### config.mk
export PLATFORM = ihp-sg13g2
export DESIGN_NAME = uart_rx_core
export DESIGN_NICKNAME = d
export VERILOG_FILES = /design/src/rtl/uart_rx_core.sv
export SDC_FILE = /design/constraint.sdc
export NUM_CORES = 1
export LEC_CHECK = 0
export ABC_AREA = 1
export BUFFER_PORTS_ARGS = -buffer_cell sg13g2_buf_1
export CORE_MARGIN = 18
export CORE_UTILIZATION = 44
export DETAILED_ROUTE_END_ITERATION = 8
export GPL_ROUTABILITY_DRIVEN = 0
export PLACE_DENSITY = 0.7
export SETUP_SLACK_MARGIN = 0.05
export SLEW_MARGIN = 20
export SYNTH_ARGS = -nofsm -noshare
export SYNTH_HDL_FRONTEND = slang
export SYNTH_SLANG_ARGS = --single-unit
### constraint.sdc
create_clock -name clk_i -period 5.2 [get_ports clk_i]
set_clock_uncertainty 0.1 [all_clocks]
set_input_delay 1.04 -clock clk_i [delete_from_list [all_inputs] [get_ports clk_i]]
set_output_delay 1.04 -clock clk_i [all_outputs]
set_load 0.03 [all_outputs]
### src/rtl/uart_rx_core.sv
// uart_rx_core: 16x oversampling UART receiver, 8 data bits LSB first, with a
// first-word-fall-through RX FIFO behind a valid/ready read port.
// Optional feature macro: UART_RX_PARITY_EN. When it is defined, a parity bit sits
// between the data bits and the stop bit. When it is undefined, the frame is 8N1.

module uart_rx_core #(
    parameter int DIV_W      = 16,
    parameter int FIFO_DEPTH = 4
) (
    input  logic             clk_i,
    input  logic             rst_i,
    input  logic             enable_i,
    input  logic [DIV_W-1:0] div_i,
    input  logic             par_odd_i,
    input  logic             cio_rx_i,
    output logic [7:0]       rx_data_o,
    output logic             rx_valid_o,
    input  logic             rx_ready_i,
    output logic             frame_err_o,
    output logic             parity_err_o,
    output logic             overflow_o,
    output logic             busy_o
);

    localparam int AW = $clog2(FIFO_DEPTH);
    localparam int PW = AW + 1;
    localparam logic [PW-1:0]    DEPTH_P = PW'(FIFO_DEPTH);
    localparam logic [DIV_W-1:0] DIV_ONE = DIV_W'(1);

    // Majority of the three mid-bit samples.
    function automatic logic majority3(input logic a, input logic b, input logic c);
        return (a & b) | (a & c) | (b & c);
    endfunction

`ifdef UART_RX_PARITY_EN
    // Expected parity bit: even parity makes the total count of ones even.
    function automatic logic parity_bit(input logic [7:0] data, input logic odd);
        return (^data) ^ odd;
    endfunction

    typedef enum logic [2:0] {
        ST_IDLE   = 3'd0,
        ST_START  = 3'd1,
        ST_DATA   = 3'd2,
        ST_PARITY = 3'd3,
        ST_STOP   = 3'd4,
        ST_BREAK  = 3'd5
    } state_t;
`else
    typedef enum logic [2:0] {
        ST_IDLE   = 3'd0,
        ST_START  = 3'd1,
        ST_DATA   = 3'd2,
        ST_STOP   = 3'd4,
        ST_BREAK  = 3'd5
    } state_t;
`endif

    state_t           state_r;
    state_t           state_next_s;
    logic             rx_meta_r;
    logic             rx_sync_r;
    logic             rx_prev_r;
    logic [DIV_W-1:0] tick_cnt_r;
    logic [3:0]       samp_cnt_r;
    logic             samp7_r;
    logic             samp8_r;
    logic [2:0]       bit_cnt_r;
    logic [7:0]       shift_r;
    logic             fall_s;
    logic             start_s;
    logic             tick_s;
    logic             decide_s;
    logic             bit_s;
    logic             shift_en_s;
    logic             push_s;
    logic             frame_err_s;

`ifdef UART_RX_PARITY_EN
    logic             par_odd_r;
    logic             par_flag_r;
    logic             par_capture_s;
    logic             par_check_s;
    logic             parity_err_s;
`else
    logic             par_odd_unused_s;
    assign par_odd_unused_s = par_odd_i;
`endif

    logic [7:0]       mem_r [FIFO_DEPTH];
    logic [PW-1:0]    wr_ptr_r;
    logic [PW-1:0]    rd_ptr_r;
    logic [PW-1:0]    wr_ptr_next_s;
    logic [PW-1:0]    rd_ptr_next_s;
    logic             pop_s;
    logic             full_s;
    logic             push_ok_s;
    logic [7:0]       head_next_s;

    assign fall_s   = rx_prev_r & ~rx_sync_r;
    assign start_s  = enable_i & (state_r == ST_IDLE) & fall_s;
    assign tick_s   = (state_r != ST_IDLE) && (tick_cnt_r == {DIV_W{1'b0}});
    assign decide_s = tick_s && (samp_cnt_r == 4'd9);
    assign bit_s    = majority3(samp7_r, samp8_r, rx_sync_r);

    // Two-flop line synchronizer plus a delayed copy for 1->0 edge detection.
    always_ff @(posedge clk_i) begin
        if (rst_i) begin
            rx_meta_r <= 1'b1;
            rx_sync_r <= 1'b1;
            rx_prev_r <= 1'b1;
        end else begin
            rx_meta_r <= cio_rx_i;
            rx_sync_r <= rx_meta_r;
            rx_prev_r <= rx_sync_r;
        end
    end

    // Oversample divider: reloads from div_i at frame start and on every tick.
    always_ff @(posedge clk_i) begin
        if (rst_i) begin
            tick_cnt_r <= {DIV_W{1'b0}};
        end else if (start_s || tick_s) begin
            tick_cnt_r <= div_i;
        end else if (state_r != ST_IDLE) begin
            tick_cnt_r <= tick_cnt_r - DIV_ONE;
        end
    end

    // Position within the current bit (0..15, wraps into the next bit).
    always_ff @(posedge clk_i) begin
        if (rst_i) begin
            samp_cnt_r <= 4'd0;
        end else if (start_s) begin
            samp_cnt_r <= 4'd0;
        end else if (tick_s) begin
            samp_cnt_r <= samp_cnt_r + 4'd1;
        end
    end

    // Capture the first two of the three mid-bit samples; the third is live.
    always_ff @(posedge clk_i) begin
        if (rst_i) begin
            samp7_r <= 1'b1;
            samp8_r <= 1'b1;
        end else if (tick_s && (samp_cnt_r == 4'd7)) begin
            samp7_r <= rx_sync_r;
        end else if (tick_s && (samp_cnt_r == 4'd8)) begin
            samp8_r <= rx_sync_r;
        end
    end

    // Data shift register (LSB arrives first, so shift in at the MSB) and bit count.
    always_ff @(posedge clk_i) begin
        if (rst_i) begin
            bit_cnt_r <= 3'd0;
            shift_r   <= 8'd0;
        end else if (start_s) begin
            bit_cnt_r <= 3'd0;
        end else if (shift_en_s) begin
            bit_cnt_r <= bit_cnt_r + 3'd1;
            shift_r   <= {bit_s, shift_r[7:1]};
        end
    end

`ifdef UART_RX_PARITY_EN
    // Parity mode latched when data starts; mismatch flag held until the stop bit.
    always_ff @(posedge clk_i) begin
        if (rst_i) begin
            par_odd_r  <= 1'b0;
            par_flag_r <= 1'b0;
        end else if (start_s) begin
            par_flag_r <= 1'b0;
        end else begin
            if (par_capture_s) begin
                par_odd_r <= par_odd_i;
            end
            if (par_check_s) begin
                par_flag_r <= (bit_s != parity_bit(shift_r, par_odd_r));
            end
        end
    end
`endif

    // FSM state register.
    always_ff @(posedge clk_i) begin
        if (rst_i) begin
            state_r <= ST_IDLE;
        end else begin
            state_r <= state_next_s;
        end
    end

    // FSM next-state and per-cycle control strobes.
    always_comb begin
        state_next_s  = state_r;
        shift_en_s    = 1'b0;
        push_s        = 1'b0;
        frame_err_s   = 1'b0;
`ifdef UART_RX_PARITY_EN
        par_capture_s = 1'b0;
        par_check_s   = 1'b0;
        parity_err_s  = 1'b0;
`endif
        if (!enable_i) begin
            state_next_s = ST_IDLE;
        end else begin
            case (state_r)
                ST_IDLE: begin
                    if (fall_s) begin
                        state_next_s = ST_START;
                    end else begin
                        state_next_s = ST_IDLE;
                    end
                end
                ST_START: begin
                    if (decide_s && !bit_s) begin
                        state_next_s = ST_DATA;
`ifdef UART_RX_PARITY_EN
                        par_capture_s = 1'b1;
`endif
                    end else if (decide_s) begin
                        state_next_s = ST_IDLE;
                    end else begin
                        state_next_s = ST_START;
                    end
                end
                ST_DATA: begin
                    if (decide_s) begin
                        shift_en_s = 1'b1;
                        if (bit_cnt_r == 3'd7) begin
`ifdef UART_RX_PARITY_EN
                            state_next_s = ST_PARITY;
`else
                            state_next_s = ST_STOP;
`endif
                        end else begin
                            state_next_s = ST_DATA;
                        end
                    end else begin
                        state_next_s = ST_DATA;
                    end
                end
`ifdef UART_RX_PARITY_EN
                ST_PARITY: begin
                    if (decide_s) begin
                        par_check_s  = 1'b1;
                        state_next_s = ST_STOP;
                    end else begin
                        state_next_s = ST_PARITY;
                    end
                end
                ST_STOP: begin
                    if (decide_s && bit_s && !par_flag_r) begin
                        push_s       = 1'b1;
                        state_next_s = ST_IDLE;
                    end else if (decide_s && !bit_s) begin
                        frame_err_s  = 1'b1;
                        state_next_s = ST_BREAK;
                    end else if (decide_s) begin
                        parity_err_s = 1'b1;
                        state_next_s = ST_IDLE;
                    end else begin
                        state_next_s = ST_STOP;
                    end
                end
`else
                ST_STOP: begin
                    if (decide_s && bit_s) begin
                        push_s       = 1'b1;
                        state_next_s = ST_IDLE;
                    end else if (decide_s) begin
                        frame_err_s  = 1'b1;
                        state_next_s = ST_BREAK;
                    end else begin
                        state_next_s = ST_STOP;
                    end
                end
`endif
                ST_BREAK: begin
                    if (rx_sync_r) begin
                        state_next_s = ST_IDLE;
                    end else begin
                        state_next_s = ST_BREAK;
                    end
                end
                default: begin
                    state_next_s = ST_IDLE;
                end
            endcase
        end
    end

    assign pop_s         = rx_valid_o & rx_ready_i;
    assign full_s        = ((wr_ptr_r - rd_ptr_r) == DEPTH_P);
    assign push_ok_s     = push_s & (~full_s | pop_s);
    assign wr_ptr_next_s = wr_ptr_r + {{AW{1'b0}}, push_ok_s};
    assign rd_ptr_next_s = rd_ptr_r + {{AW{1'b0}}, pop_s};

    // Next head byte; a byte landing in an otherwise empty slot bypasses the array.
    always_comb begin
        head_next_s = mem_r[rd_ptr_next_s[AW-1:0]];
        if (push_ok_s && (wr_ptr_r[AW-1:0] == rd_ptr_next_s[AW-1:0])) begin
            head_next_s = shift_r;
        end else begin
            head_next_s = mem_r[rd_ptr_next_s[AW-1:0]];
        end
    end

    // FIFO storage, pointers and registered read port.
    always_ff @(posedge clk_i) begin
        if (rst_i) begin
            for (int i = 0; i < FIFO_DEPTH; i++) begin
                mem_r[i] <= 8'd0;
            end
            wr_ptr_r   <= {PW{1'b0}};
            rd_ptr_r   <= {PW{1'b0}};
            rx_data_o  <= 8'd0;
            rx_valid_o <= 1'b0;
        end else begin
            if (push_ok_s) begin
                mem_r[wr_ptr_r[AW-1:0]] <= shift_r;
            end
            wr_ptr_r   <= wr_ptr_next_s;
            rd_ptr_r   <= rd_ptr_next_s;
            rx_data_o  <= head_next_s;
            rx_valid_o <= (wr_ptr_next_s != rd_ptr_next_s);
        end
    end

    // Registered status outputs; busy_o mirrors the state register exactly.
    always_ff @(posedge clk_i) begin
        if (rst_i) begin
            frame_err_o  <= 1'b0;
            parity_err_o <= 1'b0;
            overflow_o   <= 1'b0;
            busy_o       <= 1'b0;
        end else begin
            frame_err_o  <= frame_err_s;
`ifdef UART_RX_PARITY_EN
            parity_err_o <= parity_err_s;
`else
            parity_err_o <= 1'b0;
`endif
            overflow_o   <= push_s & full_s & ~pop_s;
            busy_o       <= (state_next_s != ST_IDLE);
        end
    end

endmodule

# Yosys cells after proc, flatten, opt, wreduce, memory -nomap -nowiden
# Memory sizes are Yosys's and may differ from the RTL's. A register that Yosys moved wholly into a read port is not among the register bits.
# Cells that the tools add are included.
dict set report op_classes {
  eq_ne 10
  bitwise_logic 20
  n_reduce_logical 18
  n_addsub 6
  muxes 26
}
# operator n
set ops {}
lappend ops {{2-to-1 mux 16 bit} 2}
lappend ops {{zero test 16 bit} 1}
lappend ops {{subtractor 16 x 1 -> 16 bit (second input constant)} 1}
lappend ops {{2-to-1 mux 1 bit} 15}
lappend ops {{2-to-1 mux 3 bit} 5}
lappend ops {{one-hot mux 3 bit (5 select lines)} 1}
lappend ops {{equality test 3 bit (second input constant)} 4}
lappend ops {{AND 1 bit} 10}
lappend ops {{equality test 4 bit (second input constant)} 2}
lappend ops {{2-to-1 mux 8 bit} 1}
lappend ops {{OR reduction 8 bit} 1}
lappend ops {{inverter 1 bit} 7}
lappend ops {{adder 3 x 1 -> 3 bit} 2}
lappend ops {{logical AND 1 bit} 6}
lappend ops {{nonzero test 3 bit} 2}
lappend ops {{adder 4 x 1 -> 4 bit (second input constant)} 1}
lappend ops {{equality test 4 x 3 -> 1 bit (second input constant)} 1}
lappend ops {{2-to-1 mux 2 bit} 2}
lappend ops {{AND reduction 2 bit} 2}
lappend ops {{OR reduction 4 bit} 1}
lappend ops {{adder 3 x 1 -> 3 bit (second input constant)} 1}
lappend ops {{equality test 3 x 1 -> 1 bit (second input constant)} 1}
lappend ops {{equality test 3 x 2 -> 1 bit (second input constant)} 1}
lappend ops {{zero test 3 bit} 1}
lappend ops {{other kinds (7)} 9}
dict set report word_totals {
  input_bits 22
  n_memories 1
  ram_bits 32
  ff_bits 49
}
# name words width rd rd_ports_with_merged_regs wr line_no
set mem_list {}
lappend mem_list {mem_r 4 8 1 1 4 90} ;# logic [7:0] mem_r [FIFO_DEPTH];

# Depth between registers and ports, before layout
# Gate-level depths: netlist of the first run.
dict set report depth {
  word_depth 13
  depth_mapped 19
  mapped_depth_nobuf 17
}

# Worst setup path after synthesis of the first run
# No wires, ideal clock.
dict set report synth_path {
  kind {reg-to-reg}
  start {reg tick_cnt_r[0] (netlist name)}
  end {reg rx_data_o[2], read port of mem_r}
  arrival_time_ns 2.087
  setup_time_ns 0.119
  path_buffers 2
  path_stages_with_launch 20
  slack_ns 2.894
  cell_sequence {dfrbpq_1 > nor2_2 > nand4_1 > nor3_2 > nand4_1 > nor3_2 > nand4_1 > nor3_2 > nand4_1 > buf_4 > nor2_2 > nand2_2 > nand2_1 > nand2_1 > nand2_1 > nand2_2 > buf_8 > nand2_2 > nand2_2 > nor2_2}
}
# element line_no
set synth_lines {}
lappend synth_lines {{end: declaration} 16} ;# output logic [7:0] rx_data_o,

==> flow_summary_export.csv, run 1 <==
group,metric,value,unit
status,run_status,"complete, but fails checks",
status,failing_checks,"max-fanout violations",
drt,detail_route.iter0.violations,163,
floorplanning,fp.dieArea,30190,µm²
drt,route.final.wire_length,13.10,mm
synthesis,netlist_instances,556,
pwr,peak_supply_drop,1.266,mV
synthesis,ys_warn_count,1,
place,placed_cells,677,
grt,grt_start_max_net_pins,17,
finish,area_taken_by_multi_input_logic_gates,3373,µm²
synthesis,synthesis.area_per_instance,15.02,µm²
critical_path,setup.worst_path.end,"rx_data_o[1]$_SDFF_PP0_",
timing,fin_crit,3.165,ns
timing,final_count_of_pins_violating_max_slew,0,
synthesis,synth-seq-cells,89,
pwr,static-leakage-power,598.6,nW
grt,grtUsageTotal,0.06245,
worst_hold_path,holdCritPathClass,"reg2reg",
place,placed_cell_area,9192,µm²
drt,drc,0,
floorplanning,initial_standard_cell_utilization_of_the_core,0.4470,
timing,worstMarginPinSlew,0.5160,ns
finish,antenna_cells_inserted,0,
finish,ff_latch_area,4360,µm²
timing,number_of_max_fanout_violations_in_the_final_report,1,
critical_path,worstReg2RegStart,"tick_cnt_r[0]$_SDFFE_PP0P_",
floorplanning,n_tap_cell,0,
finish,postLayoutCellArea,9622,µm²
cts,cts_setup_buffers,0,
cts,post_cts_resized,0,
critical_path,r2r_end,"rx_data_o[1]$_SDFF_PP0_",
grt,grt_overflow,0,
critical_path,ff2ff_path_depth,19,
timing,max_freq,315.9,MHz
drt,first_pass_iters,4,
timing,setup-violations-final,0,
cts,h-tree-depth,4,
cts,cts-root-buf,"sg13g2_buf_4",
place,place.detailed.hpwl,10.35,mm
timing,final_hold_viol_count,0,
critical_path,crit_path_top_delay_cell,"sg13g2_nand4_1",
critical_path,r2r_setup_slack,2.03,ns
cts,max-clock-path-buffers,2,
floorplanning,row_count,36,
cts,cts_inserted_buffers,17,
finish,number_of_nets_in_the_final_layout,718,
cts,tritoncts_clock_tree,"done",
critical_path,path_class,"reg2reg",
cts,holdBufCountCts,0,
critical_path,sequence_of_cells_on_the_critical_path,"nor2_2 -> nand4_1 -> nor3_2 -> nand4_1 -> nor3_2 -> nand4_1 -> nor3_2 -> nand4_1 -> nor2_2 -> nand2_2 -> nand2_1 -> nand2_1 -> nand2_1 -> nand2_2 -> buf_1 -> buf_1 -> nand2_1 -> nand2_1 -> nor2_1",
cts,path_clk_slew,0.03,ns
synthesis,yosysUniqueCellTypes,30,
finish,final-instance-count-excl-fill,701,
cts,clock_sinks,89,
grt,grt_pass1_wl,22.51,mm
critical_path,crit_required,5.32,ns
cts,clock_latency,0.34,ns
critical_path,cp_data_arrival_time,3.28,ns
grt,initial_antenna_violation_count,0,
worst_hold_path,hold_start,"rx_meta_r$_SDFF_PP1_",
drt,drt.antenna.violating_nets,0,
critical_path,timing.critical_path.fanout_max,8,
critical_path,cp-startpoint,"tick_cnt_r[0]$_SDFFE_PP0P_",
synthesis,synth-seq-area-share,0.5222,
finish,layout-area-overhead-vs-synth,15.23,%
grt,grt_pass1_vias,3920,
finish,layout-drive-gt1-share,0.05706,
timing,fin_crit_sh,0.6087,
critical_path,setup.worst_path.end_class,"flop",
critical_path,crit_path_frequent_cell,"sg13g2_nand2_1",
timing,relative_slew_slack,0.7942,
pwr,power.density,146.8,nW/µm²
timing,rsz0062_at_grt,"no",
floorplanning,fp.coreArea,18680,µm²
floorplanning,floorplan.die.height,173.8,µm
finish,fill_cells,1101,
drt,detailroute.via_count,3787,
floorplanning,pin_count,35,
floorplanning,dieWidth,173.8,µm
drt,vias_per_cell,5.402,
place,port-buffer-count,32,
run,drv_cap,0,
finish,most_frequent_cells_in_the_layout,"89 x sg13g2_dfrbpq_1, 89 x sg13g2_tiehi, 82 x sg13g2_nand2_1",
critical_path,critical_path.max_stage_delay,0.41,ns
timing,setup_tns,0,ns
critical_path,cp_startpoint_kind,"flop",
drt,detail_route.wl_per_cell,18.69,µm
synthesis,netlist_area_pre_place,8350,µm²
-- sequential cells by signal (all words and copies together) (netlist names), 3 cells and up --
name,cells
bit_cnt_r,3
mem_r,32
rd_ptr_r,3
rx_data_o,8
samp_cnt_r,4
shift_r,8
state_r,3
tick_cnt_r,16
wr_ptr_r,3
-- metal layers --
metal	wire length [µm]	track usage
Metal5	0	0
Metal2	7470	0.1647
Metal3	5358	0.09349
Metal4	271	0.0002987
-- area by class of cell --
type,count,area share
clock buffers,17,0.04073
multi-input cells,371,0.3506
inverters,65,0.03696
repair buffers,62,0.04677
flip-flops and latches,89,0.4531
tie cells,90,0.06789
clock inverters,7,0.003960
-- worst max-delay path, delay by kind of cell (launching register included) --
| kind | cells | cell delay, ns |
|---|---|---|
| flip-flops | 1 | 0.22 |
| buffers and inverters | 2 | 0.29 |
| AND/OR/NAND/NOR | 17 | 2.42 |
-- cells in the mapped netlist, drive strengths merged --
master,instances,area share
nand2,91,0.083
dfrbpq,89,0.52
a21oi,77,0.084
o21ai,76,0.083
inv,65,0.043
nor2,49,0.045
buf,29,0.030
nand3,21,0.023
nor3,13,0.019
mux2,8,0.017
xnor2,8,0.014
nand2b,7,0.0076
nand4,5,0.0065
nand3b,4,0.0061
nor2b,4,0.0048
and2,2,0.0022
and3,2,0.0030
nor4,2,0.0026
a21o,1,0.0015
tiehi,1,0.00087
tielo,1,0.00087
xor2,1,0.0017
-- cell families (layout without fill, tap and decap cells) --
group / Yosys count / count (layout) / synth area share
mux: 8 / 8 / 0.01738
simple gates: 200 / 200 / 0.2032
other cells: 2 / 90 / 0.001738
buf+inv: 94 / 151 / 0.07214
flops: 89 / 89 / 0.5222
compound gates: 154 / 154 / 0.1678
xor+xnor: 9 / 9 / 0.01565
-- power by group --
part	internal, mW	switching (mW)
sequential	0.931	0.00458
clock	0.236	0.168
combinational	0.0244	0.0481
-- how the worst min path moves through the flow --
stage	to	slack, ns	cells past startpoint
after global routing	rx_sync_r$_SDFF_PP1_	0.20	1
final	rx_sync_r$_SDFF_PP1_	0.18	1
after detailed placement	rx_sync_r$_SDFF_PP1_	0.17	1
after global placement	rx_sync_r$_SDFF_PP1_	0.16	1
after CTS	rx_sync_r$_SDFF_PP1_	0.18	1
after floorplan	rx_sync_r$_SDFF_PP1_	0.15	1
-- through the flow --
stage | utilization | power (mW) | worst slack, ns | hold slack [ns]
global route | 0.5151 | 1.463 | 1.627 | 0.2033
global placement | 0.4920 | 1.013 | 2.112 | 0.1565
CTS | 0.5151 | 1.425 | 2.043 | 0.1787
floorplan | - | 1.000 | 2.894 | 0.1526
detailed placement | 0.4920 | 1.017 | 2.067 | 0.1671
finish | 0.5151 | 1.413 | 2.035 | 0.1778
(Power assumes the default switching activity.)
==> inputs of run 2 (changes only) <==
PLACE_DENSITY = 0.72   (was 0.7)
clock period = 2.9 ns   (was 5.2 ns; I/O delays follow)
==> run 2 against run 1 <==
The run still ends with max-fanout violations unresolved. Sequential share of layout area shrank 0.39 points. Core utilization grew 0.45 points. Routed wire length grew 4.3%. Clock power grew 82%. Fmax grew 25%. Sequential cell count is the same. Power grew 81%. Combinational power grew 91%. Die area is the same. Via count grew 3.0%. Register-to-register slack lost 1.7 ns. Sequential power grew 79%.
==> flow_summary_export.csv, run 2 (synthesis results as in run 1) <==
group,metric,value,unit
status,run_status,"complete, but fails checks",
status,failing_checks,"max-fanout violations",
finish,top_regs,"mem_r x32, tick_cnt_r x16",
cts,path_clk_slew,0.04,ns
timing,worst_hold_slack,0.1691,ns
cts,tritoncts_clock_tree,"done",
place,port-buffer-count,32,
timing,number_of_max_fanout_violations_in_the_final_report,1,
timing,setup_tns,0,ns
drt,first_pass_iters,4,
timing,worstMarginPinSlew,0.2950,ns
drt,vias_per_cell,5.480,
cts,post_cts_resized,0,
place,place_worst_setup_slack,0.2837,ns
floorplanning,pin_count,35,
floorplanning,floorplan.die.height,173.8,µm
cts,clock_latency,0.34,ns
finish,fill_cells,1093,
critical_path,setup.worst_path.end_class,"flop",
timing,fin_crit_sh,0.8730,
pwr,peak_supply_drop,3.733,mV
timing,rsz0062_at_grt,"no",
timing,worst_slack,0.3684,ns
finish,largest_register_ffs,32,
pwr,power.density,263.0,nW/µm²
drt,route.final.wire_length,13.66,mm
critical_path,crit_required,3.02,ns
critical_path,cp_data_arrival_time,2.65,ns
floorplanning,row_count,36,
cts,max-clock-path-buffers,2,
drt,detail_route.wl_per_cell,19.19,µm
timing,max_freq,395.0,MHz
drt,metal4WireLength,501,µm
cts,clock_sinks,89,
finish,ff_latch_area,4360,µm²
drt,detail_route.iter0.violations,162,
floorplanning,fp.coreArea,18680,µm²
run,drv_cap,0,
grt,grt_start_max_net_pins,17,
place,place.detailed.hpwl,10.76,mm
floorplanning,n_tap_cell,0,
floorplanning,dieWidth,173.8,µm
timing,relative_slew_slack,0.8824,
drt,drt.antenna.violating_nets,0,
floorplanning,initial_standard_cell_utilization_of_the_core,0.4470,
drt,detailroute.via_count,3902,
cts,cts_inserted_buffers,17,
grt,grt_overflow,0,
grt,grt_pass1_vias,3910,
finish,number_of_nets_in_the_final_layout,729,
timing,fin_crit,2.532,ns
grt,grtUsageTotal,0.06546,
drt,wirelength_metal2,7.631,mm
timing,final_count_of_pins_violating_max_slew,0,
drt,wl_metal3,5.529,mm
floorplanning,fp.dieArea,30190,µm²
grt,grt_pass1_wl,23.39,mm
finish,layout-area-overhead-vs-synth,16.23,%
drt,drc,0,
pwr,static-leakage-power,594.4,nW
critical_path,cp_startpoint_kind,"flop",
timing,final_hold_viol_count,0,
finish,largest_register,"mem_r",
finish,area_taken_by_multi_input_logic_gates,3373,µm²
critical_path,timing.critical_path.fanout_max,8,
timing,setup-violations-final,0,
critical_path,path_class,"reg2reg",
grt,initial_antenna_violation_count,0,
finish,most_frequent_cells_in_the_layout,"89 x sg13g2_dfrbpq_1, 89 x sg13g2_tiehi, 82 x sg13g2_nand2_1",
finish,layout-drive-gt1-share,0.05899,
finish,antenna_cells_inserted,0,
cts,cts-root-buf,"sg13g2_buf_4",
cts,h-tree-depth,4,
worst_hold_path,holdCritPathClass,"reg2reg",
[run 2: path summary, 6_finish.rpt]
path	startpoint	endpoint	slack, ns	depth (start not counted)
worst max-delay path	tick_cnt_r[0]$_SDFFE_PP0P_	rx_data_o[0]$_SDFF_PP0_	0.37	20
worst min-delay path	rx_meta_r$_SDFF_PP1_	rx_sync_r$_SDFF_PP1_	0.17	1
worst max register to register	tick_cnt_r[0]$_SDFFE_PP0P_	rx_data_o[0]$_SDFF_PP0_	0.37	20
worst min register to register	rx_meta_r$_SDFF_PP1_	rx_sync_r$_SDFF_PP1_	0.17	1
[run 2: metrics by stage]
| step | util | cells | instance area (µm²) | power, mW |
|---|---|---|---|---|
| 5_1_grt | 0.5195 | 712 | 9705 | 2.639 |
| 4_1_cts | 0.5179 | 708 | 9674 | 2.562 |
| 3_3_place_gp | 0.4949 | 684 | 9244 | 1.819 |
| 6_report | 0.5195 | 712 | 9705 | 2.552 |
| 2_1_floorplan | - | 644 | 8989 | 1.793 |
| 3_5_place_dp | 0.4949 | 684 | 9244 | 1.826 |
[run 2: final cells by class]
type / instances / share of cell area
Tie cell: 90 / 0.06730
Sequential cell: 89 / 0.4492
Inverter: 65 / 0.03664
Clock buffer: 17 / 0.04038
Clock inverter: 7 / 0.003926
Multi-Input combinational cell: 371 / 0.3475
Timing Repair Buffer: 73 / 0.05496
[run 2: critical path, stage by stage (launching register included)]
cell and delay, ns:
sg13g2_dfrbpq_1 0.22, sg13g2_nor2_2 0.10, sg13g2_nand4_1 0.11, sg13g2_buf_2 0.12
sg13g2_nor3_2 0.10, sg13g2_nand4_1 0.16, sg13g2_nor3_2 0.14, sg13g2_nand4_1 0.24
sg13g2_nor3_2 0.12, sg13g2_nand4_1 0.10, sg13g2_buf_1 0.16, sg13g2_nor2_2 0.12
sg13g2_nand2_2 0.07, sg13g2_nand2_1 0.04, sg13g2_nand2_1 0.05, sg13g2_nand2_1 0.04
sg13g2_nand2_2 0.10, sg13g2_buf_1 0.17, sg13g2_nand2_1 0.06, sg13g2_nand2_1 0.05
sg13g2_nor2_1 0.05
[run 2: what timing repair did]
action / in CTS / in global routing
hold buffers: 0 / 0
setup buffers: 0 / 4
endpoints found under the setup margin: 0 / 23
[run 2: where the power goes]
group,total [mW],internal (mW),switching (mW)
registers,1.68,1.67,0.00815
logic,0.139,0.0489,0.0900
clock network,0.735,0.424,0.311
[run 2: routing by layer]
layer   up-vias  GRT usage  part of all wire
Metal3       90    0.09292              0.40
Metal1     2113          -                 -
Metal5        -          0                 0
Metal2     1699     0.1792              0.56
Metal4        0  0.0004480             0.037
